==> src/rtl/stack_ctrl.sv <==
// stack_ctrl
//   Sequences PUSH / POP / CALL / RET for the 16-bit processor stack. Owns the
//   stack pointer, drives a single-port data-memory request/ack handshake and
//   returns pop data / return targets. Overflow and underflow are detected at
//   accept time, so a rejected operation never touches memory.
//
//   Stack model: full-descending, SP addresses the next free slot.
//     push: mem[SP] <= data, SP <= SP-1
//     pop : data <= mem[SP+1], SP <= SP+1
//
//   Handshakes:
//     op    : a request is taken on a rising edge where op_valid && op_ready.
//             op_ready is high only in IDLE; the requester holds op_valid and
//             its operands until accepted.
//     memory: mem_req is held with stable mem_we/mem_addr/mem_wdata until a
//             single-cycle mem_ack; mem_rdata is valid alongside mem_ack.
//
//   Ports:
//     clk, reset            clock, synchronous active-high reset
//     op_valid, op, op_ready request channel (00 PUSH, 01 POP, 10 CALL, 11 RET)
//     push_data, pc_next    operands, sampled at accept
//     mem_*                 data-memory handshake
//     sp_out                current stack pointer
//     pop_data, pc_target   last value read by POP/RET (held)
//     pc_load               one-cycle pulse on a successful RET
//     done, fault           completion pulse; fault marks a rejected op
//     overflow, underflow   sticky error history, cleared only by reset
//     o_dbg_state           current FSM state, for observation only
module stack_ctrl #(
   parameter int                DATA_W      = 16,
   parameter logic [DATA_W-1:0] SP_RESET    = 16'hFFFF,
   parameter logic [DATA_W-1:0] STACK_LIMIT = 16'hFF00
) (
   input  logic              clk,
   input  logic              reset,
   input  logic              op_valid,
   input  logic [1:0]        op,
   output logic              op_ready,
   input  logic [DATA_W-1:0] push_data,
   input  logic [DATA_W-1:0] pc_next,
   output logic              mem_req,
   output logic              mem_we,
   output logic [DATA_W-1:0] mem_addr,
   output logic [DATA_W-1:0] mem_wdata,
   input  logic [DATA_W-1:0] mem_rdata,
   input  logic              mem_ack,
   output logic [DATA_W-1:0] sp_out,
   output logic [DATA_W-1:0] pop_data,
   output logic              pc_load,
   output logic [DATA_W-1:0] pc_target,
   output logic              done,
   output logic              fault,
   output logic              overflow,
   output logic              underflow,
   output logic [2:0]        o_dbg_state
);

   typedef enum logic [2:0] {
      S_IDLE  = 3'd0,
      S_WRITE = 3'd1,
      S_READ  = 3'd2,
      S_DONE  = 3'd3,
      S_FAULT = 3'd4
   } state_t;

   localparam logic [1:0]        OP_CALL = 2'b10;
   localparam logic [1:0]        OP_RET  = 2'b11;
   localparam logic [DATA_W-1:0] ONE     = 1;

   state_t            r_state;
   state_t            w_next;
   logic [DATA_W-1:0] r_sp;
   logic [1:0]        r_op;
   logic [DATA_W-1:0] r_operand;
   logic [DATA_W-1:0] r_pop_data;
   logic              r_overflow;
   logic              r_underflow;
   logic              w_accept;
   logic [DATA_W-1:0] w_sp_inc;

   assign w_accept = (r_state == S_IDLE) && op_valid;
   assign w_sp_inc = r_sp + ONE;

   // Next-state and registered-state-decoded outputs. Memory outputs depend on
   // state and registers only, so they cannot move while mem_req is high.
   always_comb begin
      w_next    = r_state;
      op_ready  = 1'b0;
      mem_req   = 1'b0;
      mem_we    = 1'b0;
      mem_addr  = '0;
      mem_wdata = '0;
      done      = 1'b0;
      fault     = 1'b0;
      pc_load   = 1'b0;
      case (r_state)
         S_IDLE: begin
            op_ready = 1'b1;
            if (op_valid) begin
               // op[0]==0 is PUSH/CALL (writes), op[0]==1 is POP/RET (reads)
               if (!op[0])
                  w_next = (r_sp < STACK_LIMIT) ? S_FAULT : S_WRITE;
               else
                  w_next = (r_sp == SP_RESET) ? S_FAULT : S_READ;
            end
         end
         S_WRITE: begin
            mem_req   = 1'b1;
            mem_we    = 1'b1;
            mem_addr  = r_sp;
            mem_wdata = r_operand;
            if (mem_ack) w_next = S_DONE;
         end
         S_READ: begin
            mem_req  = 1'b1;
            mem_addr = w_sp_inc;
            if (mem_ack) w_next = S_DONE;
         end
         S_DONE: begin
            done    = 1'b1;
            pc_load = (r_op == OP_RET);
            w_next  = S_IDLE;
         end
         S_FAULT: begin
            done   = 1'b1;
            fault  = 1'b1;
            w_next = S_IDLE;
         end
         default: w_next = S_IDLE;
      endcase
   end

   always_ff @(posedge clk) begin
      if (reset) begin
         r_state     <= S_IDLE;
         r_sp        <= SP_RESET;
         r_op        <= '0;
         r_operand   <= '0;
         r_pop_data  <= '0;
         r_overflow  <= 1'b0;
         r_underflow <= 1'b0;
      end else begin
         r_state <= w_next;
         if (w_accept) begin
            r_op      <= op;
            r_operand <= (op == OP_CALL) ? pc_next : push_data;
            if (w_next == S_FAULT) begin
               if (!op[0]) r_overflow  <= 1'b1;
               else        r_underflow <= 1'b1;
            end
         end
         if ((r_state == S_WRITE) && mem_ack)
            r_sp <= r_sp - ONE;
         if ((r_state == S_READ) && mem_ack) begin
            r_sp       <= w_sp_inc;
            r_pop_data <= mem_rdata;
         end
      end
   end

   assign sp_out      = r_sp;
   assign pop_data    = r_pop_data;
   assign pc_target   = r_pop_data;
   assign overflow    = r_overflow;
   assign underflow   = r_underflow;
   assign o_dbg_state = r_state;

endmodule

==> config.mk <==
export PLATFORM = asap7
export DESIGN_NAME = stack_ctrl
export DESIGN_NICKNAME = d
export VERILOG_FILES = /design/src/rtl/stack_ctrl.sv
export SDC_FILE = /design/constraint.sdc
export NUM_CORES = 1
export LEC_CHECK = 0
export ABC_CLOCK_PERIOD_IN_PS = 770
export BUFFER_PORTS_ARGS = -buffer_cell BUFx2_ASAP7_75t_R
export CAP_MARGIN = 20
export CORE_MARGIN = 1
export CORE_UTILIZATION = 40
export CORNER = TC
export DETAILED_ROUTE_END_ITERATION = 10
export HOLD_SLACK_MARGIN = 15.0
export PLACE_DENSITY = 0.67
export SLEW_MARGIN = 20
export SYNTH_ARGS = -nofsm -noshare
export SYNTH_HDL_FRONTEND = slang
export SYNTH_SLANG_ARGS = --single-unit
==> constraint.sdc <==
# times in ps, capacitances in fF
create_clock -name clk -period 770 [get_ports clk]
set_input_delay 77 -clock clk [delete_from_list [all_inputs] [get_ports clk]]
set_output_delay 77 -clock clk [all_outputs]
set_load 5 [all_outputs]
# Word level (Yosys, flattened, before mapping)
# Index checks and enable logic that the tools add are counted.
dict set report classes {
  muxes 17
  n_eq_ne 8
  n_reduce_logical 9
  magnitude_cmp 1
  add_sub_neg 2
  bitwise_logic 1
}
# cell count
set op_table {}
lappend op_table {{$mux W16} 4}
lappend op_table {{$pmux W16 S2} 1}
lappend op_table {{$add A16 B1 Y16 const B} 1}
lappend op_table {{$eq A16 B16 Y1 const B} 1}
lappend op_table {{$lt A16 B16 Y1 const B} 1}
lappend op_table {{$sub A16 B1 Y16 const B} 1}
lappend op_table {{$mux W3} 5}
lappend op_table {{$eq A3 B2 Y1 const B} 2}
lappend op_table {{$eq A3 B3 Y1 const B} 2}
lappend op_table {{$mux W1} 6}
lappend op_table {{$pmux W3 S2} 1}
lappend op_table {{$reduce_and A3 Y1} 2}
lappend op_table {{$eq A2 B2 Y1 const B} 2}
lappend op_table {{$reduce_or A2 Y1} 2}
lappend op_table {{$eq A3 B1 Y1 const B} 1}
lappend op_table {{$logic_and A1 B1 Y1} 3}
lappend op_table {{$logic_not A3 Y1} 1}
lappend op_table {{$reduce_bool A2 Y1} 1}
lappend op_table {{$not A1 Y1} 1}
dict set report totals {
  word_cells 45
  ff_bits 55
}

# Logic depth before layout (Yosys ltp)
# Gate-level depths: netlist of the first run.
dict set report depth {
  word_depth 7
  mapped_depth 8
}

# Worst setup path after synthesis of the first run
# OpenSTA, ideal clock, no wires.
dict set report synth_timing {
  path_type {reg-to-output}
  start {reg r_sp[3], in the netlist sp_out[3]}
  end {out mem_addr[11]}
  arrival_ps 293.6
  stages_incl_launch_ff 8
  path_slack_ps 399.4
  path_cell_list {DFFHQNx1 > BUFx6f > OR5x1 > BUFx6f > OR3x1 > OR3x1 > XNOR2x1 > AO32x1}
}
dict set report synth_between {
  elab_chain_len 2
}
# item line_no
set synth_lines {}
lappend synth_lines {{start, declared} 72} ;# logic [DATA_W-1:0] r_sp;
lappend synth_lines {{start signal, assigned} 153} ;# r_sp <= r_sp - ONE;
lappend synth_lines {{start signal, assigned} 155} ;# r_sp <= w_sp_inc;
lappend synth_lines {{$add A16 B1 Y16} 82} ;# assign w_sp_inc = r_sp + ONE;
lappend synth_lines {{$pmux W16 S2} 96} ;# case (r_state)
lappend synth_lines {{end, declared} 43} ;# output logic [DATA_W-1:0] mem_addr,
# No other way between the ends.

# Worst setup path in the final report of the first run
dict set report layout_timing {
  start {reg r_state[1], in the netlist o_dbg_state[1]}
  end {out mem_addr[13]}
}
dict set report layout_between {
  elab_chain_len 2
}
# item line_no
set layout_lines {}
lappend layout_lines {{start, declared} 70} ;# state_t r_state;
lappend layout_lines {{start signal, assigned} 143} ;# r_state <= w_next;
lappend layout_lines {{$eq A3 B2 Y1 or $eq A3 B1 Y1 (tied branches)} 96}
lappend layout_lines {{$pmux W16 S2 (*)} 96}
# Mark *: on every way between the ends. The rest lies on a longest branch, timed or not.

==> results by group, run 1 <==
Outcome
  • Outcome: finished clean

Detailed routing
  • Final ANT Viol Nets: 0
  • Iteration-0 DRC Markers: 89
  • DRT Wirelength: 1.30 mm
  • Wire length per cell: 2.02 microns
  • Post-route DRC: 0
  • Drt first pass iters: 4
  • Via Count: 4,515
  • Vias per cell: 7.02

Layout
  • Synthesis-to-layout area growth: 18.1%
  • Final core occ: 0.484
  • FF+latch area: 16.0 sq um
  • Area of the multi-input gates: 31.0 sq um
  • # diodes: 0
  • Nets: 612
  • Share of cells above drive strength 1: 0.440
  • Fillcell total: 715

Pwr
  • Pleak: 62.0 nW
  • Final total power: 500 uW
  • Max IR drop VDD: 1830 uV
  • PD cells: 7910 nW/um^2

Clock tree
  • CTS tree: built
  • Clock transition at path regs: 31 ps
  • Root Driver: BUFx4
  • Hold-fix buffers at CTS: 0
  • Cts bufs inserted: 5
  • Clock insertion delay at the later pin of the skew report: 61 ps
  • CTS Buffer Depth: 2
  • Setup Buffers After CTS: 0
  • Post-CTS sizing: 0
  • H-tree Lvls: 2
  • Number of clock sinks: 55

STA
  • Fin Setup TNS: 0 ps
  • Period utilization: 0.770
  • Fmax: 1.69 GHz
  • Skew final: 4.35 ps
  • Final setup margin: 177 ps
  • Hold Fails Final Rpt: 0
  • Slew @ Worst Pin: 223 ps
  • Final Setup Violations: 0
  • Fin crit period: 593 ps
  • Unrepaired setup endpoints after global routing: no
  • Max_slew headroom: 0.305
  • Slew Viols, Final: 0

Yosys
  • Cell count after synthesis: 461
  • Area share of the largest cell type after synthesis: 0.300
  • Post-synth ARST share: 0
  • Synth Warn #: 1
  • Post-synth top area cell: DFFHQNx1
  • Ys flop type: DFFHQNx1
  • Number of distinct library cells after synthesis: 36
  • Synthesized area: 53.5 sq um
  • Top-count cell post-synth: DFFHQNx1
  • Syn Area/Cell: 0.116 sq um
  • Yosys reg bits: 55
  • Synth Net Count: 515
  • Sequential area share after synthesis: 0.300
  • Top cells by count, synth: DFFHQNx1, BUFx2, AO21x1
  • Dominant cells by area after synthesis: DFFHQNx1, AO21x1, OA211x2

Critical path
  • CP cell instances: INVx2, OR3x1, INVx1, AO21x1, OA21x2, BUFx2
  • Crit-path slowest cell: OR3x1
  • Critical path required time: 693 ps
  • Crit path max fanout: 20
  • Crit path kind: reg2out
  • Setup crit start kind: register
  • Worst EP arrival: 516 ps
  • Largest stage delay on the critical path: 112 ps
  • Critical path capture point type: output port

Global route
  • GRT Total Usage: 0.0853
  • Congestion Overflow GR: 0
  • Largest net degree at the start of global routing: 41
  • First-pass GRT wire length: 2.02 mm
  • Vias in the first global route: 4,213

Place
  • Pre-CTS setup slack: 241 ps
  • GPL Wtd Cong: 0.554
  • HPWL Detailed: 967 microns
  • # port buffers: 144

Floorplan
  • I/O pin count: 145
  • Die Y: 13.6 microns
  • Initial core utilization: 0.410
  • Die area: 184 sq um
  • Row cnt: 42
  • Chip width: 13.6 microns
  • Area of the core: 130 sq um

Job
  • Maxcap violations: 0

Worst hold path
  • Hold Path Class: in2reg
==> power breakdown <==
part / switching (mW) / internal (mW) / total (mW)
registers: 0.0216 / 0.120 / 0.142
clock network: 0.0282 / 0.0202 / 0.0484
logic: 0.188 / 0.122 / 0.310
total: 0.237 / 0.263 / 0.500
==> worst paths after layout <==
check / cells past startpoint / slack (ps) / to / startpoint
max: 6 / 177 / mem_addr[13] / o_dbg_state[1]
min: 2 / 31 / o_dbg_state[2] / op[0]
max reg2reg: 5 / 344 / o_dbg_state[0] / o_dbg_state[1]
min reg2reg: 1 / 53 / overflow / overflow
==> per-layer routing <==
layer  track usage  share of wire  vias up  wire (microns)
M2           0.184           0.37     2338             479
M3           0.158           0.44      343             570
M6               0              0        0               0
M4          0.0521           0.15       62             199
M7               0              0        -               0
M5          0.0260          0.037        0              48
M1               -              -     1772               -
==> per-stage QoR <==
step | cells | cell area, sq um | hold slack (ps)
2_1_floorplan | 461 | 53.5 | 51.9
3_3_place_gp | 633 | 62.0 | 53.6
3_5_place_dp | 633 | 62.0 | 53.6
4_1_cts | 641 | 62.9 | 30.0
5_1_grt | 643 | 63.2 | 28.4
6_report | 643 | 63.2 | 30.7
==> cell type report <==
| cell class | instances | area share |
|---|---|---|
| well taps | 84 | 0.0388 |
| clock inverters | 1 | 0.00115 |
| inverters | 43 | 0.0300 |
| repair buffers | 147 | 0.172 |
| multi-input cells | 306 | 0.491 |
| flip-flops and latches | 55 | 0.254 |
| clock buffers | 7 | 0.0132 |
==> sequential cells by signal, summed over array words and instances (netlist names) <==
name	flops
sp_out	16
underflow	1
overflow	1
pc_target	16
r_operand	16
r_op	2
o_dbg_state	3
==> placed cells by master, fill, tap and decap left out, types with 2 or more instances in the layout <==
cell type and n:
DFFHQNx1 55, AND4x1 15, OA31x2 3, OR2x4 3, NOR3x1 2, AO21x1 47, NAND3x1 4, BUFx4 5
OA21x2 13, OR5x1 3, INVx1 42, OR2x2 20, NOR2x1 26, AND5x1 2, OAI21x1 7, AO32x1 6
XNOR2x2 7, AND2x2 6, BUFx2 144, AOI21x1 5, OAI22x1 2, NAND2x1 33, OR4x1 3, OR3x1 23
BUFx6f 2, OA211x2 34, AND3x1 34, AO221x1 2
==> cells by family after synthesis <==
group                     synth area share
and+or+nand+nor                      0.304
DFF                                  0.300
buffers and inverters                0.120
xor gates and xnor gates            0.0273
AOI/OAI and AO/OA                    0.249
==> worst max-delay path: cells and delay by family (launching register included) <==
family                 cells  cell delay [ps]
buffers and inverters      3              181
and+or+nand+nor            1              112
DFF                        1               92
AOI/OAI and AO/OA          2               65
Power figures use the tool's default switching activity.
==> inputs of run 2 (changes only) <==
--- a/config.mk
+++ b/config.mk
@@ -5,7 +5,7 @@
 export SDC_FILE = /design/constraint.sdc
 export NUM_CORES = 1
 export LEC_CHECK = 0
-export ABC_CLOCK_PERIOD_IN_PS = 770
+export ABC_CLOCK_PERIOD_IN_PS = 572
 export BUFFER_PORTS_ARGS = -buffer_cell BUFx2_ASAP7_75t_R
 export CAP_MARGIN = 20
 export CORE_MARGIN = 1
==> constraint.sdc (replaced) <==
# times in ps, capacitances in fF
create_clock -name clk -period 572 [get_ports clk]
set_input_delay 57.2 -clock clk [delete_from_list [all_inputs] [get_ports clk]]
set_output_delay 57.2 -clock clk [all_outputs]
set_load 5 [all_outputs]
==> run 2 against run 1 <==
Critical path depth did not move. Final cell count rose by 0.47%. Non-clock buffer count rose by 3. Utilization rose by 0.48 points. Sequential share of layout area fell by 0.25 points. Die area did not move. Cell area rose by 0.99%. Clock power rose by 63%. Critical path type unchanged.
==> results by group, run 2 (synthesized netlist as in run 1, its figures left out) <==
Clock tree
  • Number of clock sinks: 55 (unchanged)
  • CTS Buffer Depth: 2 (unchanged)
  • CTS tree: built (unchanged)
  • Clock transition at path regs: 31 ps (about the same)
  • H-tree Lvls: 2 (unchanged)
  • Cts bufs inserted: 5 (unchanged)
  • Clock insertion delay at the later pin of the skew report: 61 ps (about the same)
  • Root Driver: BUFx4 (unchanged)

STA
  • Final Setup Violations: 0 (unchanged)
  • Slew Viols, Final: 0 (unchanged)
  • Fmax: 2.15 GHz
  • Skew final: 3.93 ps (was 4.35 ps)
  • Final Hold Slack: 28.1 ps (was 30.7 ps)
  • Fin Setup TNS: 0 ps (unchanged)
  • Final setup margin: 106 ps (was 177 ps)
  • Hold Fails Final Rpt: 0 (unchanged)
  • Fin crit period: 466 ps
  • Unrepaired setup endpoints after global routing: no (unchanged)
  • Period utilization: 0.815
  • Max_slew headroom: 0.301 (was 0.305)
  • Slew @ Worst Pin: 224 ps (was 223 ps)

Detailed routing
  • Final ANT Viol Nets: 0 (unchanged)
  • Post-route DRC: 0 (unchanged)
  • Wire length on M4: 180 microns (was 199 microns)
  • DR WL M3: 538 microns (was 570 microns)
  • Drt first pass iters: 3 (was 4)
  • Vias per cell: 7.06 (was 7.02)
  • Iteration-0 DRC Markers: 74 (was 89)
  • Wire length per cell: 1.96 microns (was 2.02 microns)
  • DRT Wirelength: 1.27 mm (was 1.30 mm)
  • Via Count: 4,558 (was 4,515)
  • M2 wire length: 495 microns (was 479 microns)

Layout
  • Synthesis-to-layout area growth: 19.3% (was 18.1%)
  • Final instance area: 63.8 sq um (was 63.2 sq um)
  • Final core occ: 0.489 (was 0.484)
  • Area of the multi-input gates: 31.0 sq um (unchanged)
  • Fillcell total: 722 (was 715)
  • Cell Count, Final, Fillers Out: 646 (was 643)
  • Nets: 615 (was 612)
  • Most frequent cells in the layout: BUFx2, DFFHQNx1, AO21x1, INVx1 (unchanged)
  • Most common cell after layout, fill and taps aside: BUFx2 (unchanged)
  • FF+latch area: 16.0 sq um (unchanged)
  • # diodes: 0 (unchanged)
  • Share of cells above drive strength 1: 0.443 (was 0.440)

Global route
  • Largest net degree at the start of global routing: 41 (unchanged)
  • Congestion Overflow GR: 0 (unchanged)
  • Vias in the first global route: 4,261 (was 4,213)
  • First-pass GRT wire length: 2.01 mm (was 2.02 mm)
  • GRT Total Usage: 0.0840 (was 0.0853)

Critical path
  • Crit path max fanout: 10 (was 20)
  • Critical path required time: 515 ps (was 693 ps)
  • Worst EP arrival: 409 ps (was 516 ps)
  • Crit path kind: reg2out (unchanged)
  • Critical path capture point type: output port (unchanged)
  • Worst reg2reg path depth: 5 (unchanged)
  • Reg2reg start: o_dbg_state[1] (unchanged)
  • R2R setup slack: 204 ps (was 344 ps)
  • Setup crit start kind: register (unchanged)
  • Reg2reg end: sp_out[7] (was o_dbg_state[0])

Floorplan
  • Die area: 184 sq um (unchanged)
  • Row cnt: 42 (unchanged)
  • Initial core utilization: 0.410 (unchanged)
  • Die Y: 13.6 microns (unchanged)
  • Chip width: 13.6 microns (unchanged)
  • I/O pin count: 145 (unchanged)
  • Area of the core: 130 sq um (unchanged)

Place
  • Pre-CTS setup slack: 176 ps (was 241 ps)
  • # port buffers: 144 (unchanged)
  • Inst Count DP: 634 (was 633)
  • GPL Wtd Cong: 0.548 (was 0.554)
  • Placed cell area: 62.1 sq um (was 62.0 sq um)
  • HPWL Detailed: 943 microns (was 967 microns)

Pwr
  • Final total power: 687 uW (was 500 uW)
  • Max IR drop VDD: 2850 uV (was 1830 uV)
  • PD cells: 10,800 nW/um^2 (was 7910 nW/um^2)
  • Pleak: 63.0 nW (was 62.0 nW)

Outcome
  • Outcome: finished clean (unchanged)

Job
  • Maxcap violations: 0 (unchanged)

Worst hold path
  • Hold_sp: op[0] (unchanged)
  • Hold Path Class: in2reg (unchanged)
  • WHS Path Cells: 3 (was 2)
  • Worst hold path endpoint: o_dbg_state[2] (unchanged)
==> run 2: critical path: stages, from the launching register on <==
cell	delay, ps
DFFHQNx1	83
OR5x1	87
OR3x1	48
OR3x1	39
XNOR2x1	27
AO32x1	33
BUFx2	28
==> run 2: area by class of cell <==
cell class                      count  share of cell area
Sequential cell                    55               0.251
Clock buffer                        8              0.0192
Tap cell                           84              0.0384
Inverter                           43              0.0297
Timing Repair Buffer              150               0.175
Multi-Input combinational cell    306               0.486
==> run 2: how the worst max path moves through the flow <==
stage	startpoint	endpoint	slack, ps	cells past startpoint
after floorplan	sp_out[3]	mem_addr[11]	221	7
after global placement	sp_out[3]	mem_addr[11]	180	6
after detailed placement	sp_out[3]	mem_addr[11]	176	6
after CTS	sp_out[3]	mem_addr[11]	105	6
after global routing	sp_out[0]	mem_addr[11]	89	6
final	sp_out[3]	mem_addr[11]	106	6
==> run 2: report_power, final <==
part           total (mW)  switching (mW)  internal (mW)
clock network      0.0790          0.0367         0.0423
logic               0.418           0.253          0.165
registers           0.191          0.0289          0.162
total               0.687           0.318          0.369
==> run 2: repair_timing <==
action | CTS | global route
setup buffers | 0 | 0
gates resized for setup | 0 | 0
endpoints found under the hold margin | 1 | 0
hold buffers | 1 | 0
==> run 2: routing by layer <==
layer,up-vias,global-route usage,part of all wire
M1,1779,-,-
M2,2362,0.190,0.39
M3,355,0.152,0.43
M4,62,0.0461,0.14
M5,0,0.0262,0.040
M6,0,0,0
M7,-,0,0
==> inputs of run 3 (changes only) <==
--- a/config.mk
+++ b/config.mk
@@ -5,7 +5,7 @@
 export SDC_FILE = /design/constraint.sdc
 export NUM_CORES = 1
 export LEC_CHECK = 0
-export ABC_CLOCK_PERIOD_IN_PS = 572
+export ABC_CLOCK_PERIOD_IN_PS = 480
 export BUFFER_PORTS_ARGS = -buffer_cell BUFx2_ASAP7_75t_R
 export CAP_MARGIN = 20
 export CORE_MARGIN = 1
==> constraint.sdc (replaced) <==
# times in ps, capacitances in fF
create_clock -name clk -period 480 [get_ports clk]
set_input_delay 48 -clock clk [delete_from_list [all_inputs] [get_ports clk]]
set_output_delay 48 -clock clk [all_outputs]
set_load 5 [all_outputs]
==> run 3 against run 2 <==
Non-clock buffer count up 1. Sequential share of layout area is 0.21 points higher. Clock-buffer cell count shrank 2. Die area is the same. Register-to-register slack worse by 81 ps. Utilization down 0.40 points. Largest power group unchanged.
==> results by group, run 3 (synthesized netlist as in run 1, its figures left out) <==
Floorplan
  • Die Y: 13.6 microns (unchanged)
  • I/O pin count: 145 (unchanged)
  • Die area: 184 sq um (unchanged)
  • Row cnt: 42 (unchanged)
  • Area of the core: 130 sq um (unchanged)
  • Chip width: 13.6 microns (unchanged)
  • Initial core utilization: 0.410 (unchanged)

Clock tree
  • H-tree Lvls: 2 (unchanged)
  • Clock insertion delay at the later pin of the skew report: 62 ps (was 61 ps)
  • Setup Buffers After CTS: 0 (unchanged)
  • Post-CTS sizing: 0 (unchanged)
  • CTS tree: built (unchanged)
  • Root Driver: BUFx4 (unchanged)
  • Hold-fix buffers at CTS: 1 (unchanged)
  • CTS Buffer Depth: 2 (unchanged)
  • Cts bufs inserted: 5 (unchanged)
  • Clock transition at path regs: 30 ps (was 31 ps)
  • Number of clock sinks: 55 (unchanged)

Layout
  • Synthesis-to-layout area growth: 18.3% (was 19.3%)
  • Most common cell after layout, fill and taps aside: BUFx2 (unchanged)
  • # diodes: 0 (unchanged)
  • Most frequent cells in the layout: BUFx2, DFFHQNx1, AO21x1, INVx1 (unchanged)
  • Final core occ: 0.485 (was 0.489)
  • Share of cells above drive strength 1: 0.446 (was 0.443)
  • FF+latch area: 16.0 sq um (unchanged)
  • Fillcell total: 743 (was 722)
  • Nets: 616 (was 615)
  • Cell Count, Final, Fillers Out: 647 (was 646)
  • Area of the multi-input gates: 31.0 sq um (unchanged)

Place
  • GPL Wtd Cong: 0.546 (was 0.548)
  • # port buffers: 144 (unchanged)
  • Pre-CTS setup slack: 93.6 ps (was 176 ps)
  • HPWL Detailed: 964 microns (was 943 microns)
  • Inst Count DP: 637 (was 634)

STA
  • Fmax: 2.18 GHz
  • Hold Fails Final Rpt: 0 (unchanged)
  • Fin crit period: 458 ps
  • Unrepaired setup endpoints after global routing: no (unchanged)
  • Slew @ Worst Pin: 204 ps (was 224 ps)
  • Final setup margin: 22.1 ps (was 106 ps)
  • Fin Setup TNS: 0 ps (unchanged)
  • Skew final: 5.17 ps (was 3.93 ps)
  • Final Setup Violations: 0 (unchanged)
  • Max_slew headroom: 0.363 (was 0.301)
  • Slew Viols, Final: 0 (unchanged)
  • Period utilization: 0.954

Worst hold path
  • WHS Path Cells: 2 (was 3)
  • Worst hold path endpoint: underflow (was o_dbg_state[2])
  • Hold Path Class: in2reg (unchanged)
  • Hold_sp: reset (was op[0])

Detailed routing
  • Vias per cell: 6.97 (was 7.06)
  • Wire length on M4: 173 microns (was 180 microns)
  • Iteration-0 DRC Markers: 78 (was 74)
  • DRT Wirelength: 1.28 mm (was 1.27 mm)
  • Top sig layer: M5 (unchanged)
  • Via Count: 4,511 (was 4,558)
  • Final ANT Viol Nets: 0 (unchanged)
  • Wire length per cell: 1.98 microns (was 1.96 microns)
  • Post-route DRC: 0 (unchanged)
  • M2 wire length: 492 microns (was 495 microns)
  • Drt first pass iters: 4 (was 3)
  • DR WL M3: 563 microns (was 538 microns)

Critical path
  • Critical path required time: 432 ps (was 515 ps)
  • Reg2reg end: sp_out[6] (was sp_out[7])
  • Critical path capture point type: output port (unchanged)
  • Worst EP arrival: 410 ps (was 409 ps)
  • Setup crit start kind: register (unchanged)
  • R2R setup slack: 124 ps (was 204 ps)
  • Reg2reg start: o_dbg_state[2] (was o_dbg_state[1])
  • Crit path kind: reg2out (unchanged)
  • Crit path max fanout: 10 (unchanged)
  • Worst reg2reg path depth: 5 (unchanged)

Job
  • Maxcap violations: 0 (unchanged)

Outcome
  • Outcome: finished clean (unchanged)

Global route
  • First-pass GRT wire length: 2.03 mm (was 2.01 mm)
  • Vias in the first global route: 4,342 (was 4,261)
  • Largest net degree at the start of global routing: 41 (unchanged)
  • Congestion Overflow GR: 0 (unchanged)
  • GRT Total Usage: 0.0853 (was 0.0840)

Pwr
  • Pleak: 62.2 nW (was 63.0 nW)
  • Max IR drop VDD: 2720 uV (was 2850 uV)
  • PD cells: 12,500 nW/um^2 (was 10,800 nW/um^2)
  • Final total power: 793 uW (was 687 uW)
## run 3: how the worst max path moves through the flow
stage,startpoint,end,cells after the start
6_report,sp_out[3],mem_addr[11],6
5_1_grt,sp_out[3],mem_addr[11],6
4_1_cts,sp_out[3],mem_addr[11],6
3_5_place_dp,sp_out[3],mem_addr[11],6
3_3_place_gp,sp_out[3],mem_addr[11],6
2_1_floorplan,sp_out[3],mem_addr[11],7
## run 3: power breakdown
part | internal [mW] | switching [mW] | total [mW]
clock network | 0.0229 | 0.0447 | 0.0676
logic | 0.197 | 0.301 | 0.498
registers | 0.193 | 0.0342 | 0.227
## run 3: through the flow
stage / hold WS [ps] / area [sq um]
floorplan: 44.5 / 53.5
global placement: 54.0 / 62.4
detailed placement: 54.6 / 62.4
CTS: 15.5 / 63.2
global route: 26.5 / 63.3
finish: 28.0 / 63.3
## run 3: worst max-delay path: stages, from the launching register on
cell	delay (ps)
DFFHQNx1	84
OR5x1	86
OR3x1	47
OR3x1	40
XNOR2x1	28
AO32x1	34
BUFx2	29
## run 3: layout make-up
cell class                      instances  share of cell area
Tap cell                               84              0.0387
Clock inverter                          2             0.00230
Multi-Input combinational cell        306               0.490
Inverter                               43              0.0302
Sequential cell                        55               0.253
Clock buffer                            6             0.00921
Timing Repair Buffer                  151               0.176
## run 3: metal layers
layer | vias up | GRT usage
M1 | 1780 | -
M2 | 2360 | 0.184
M3 | 301 | 0.158
M4 | 70 | 0.0512
M5 | 0 | 0.0264
M6 | 0 | 0
M7 | - | 0
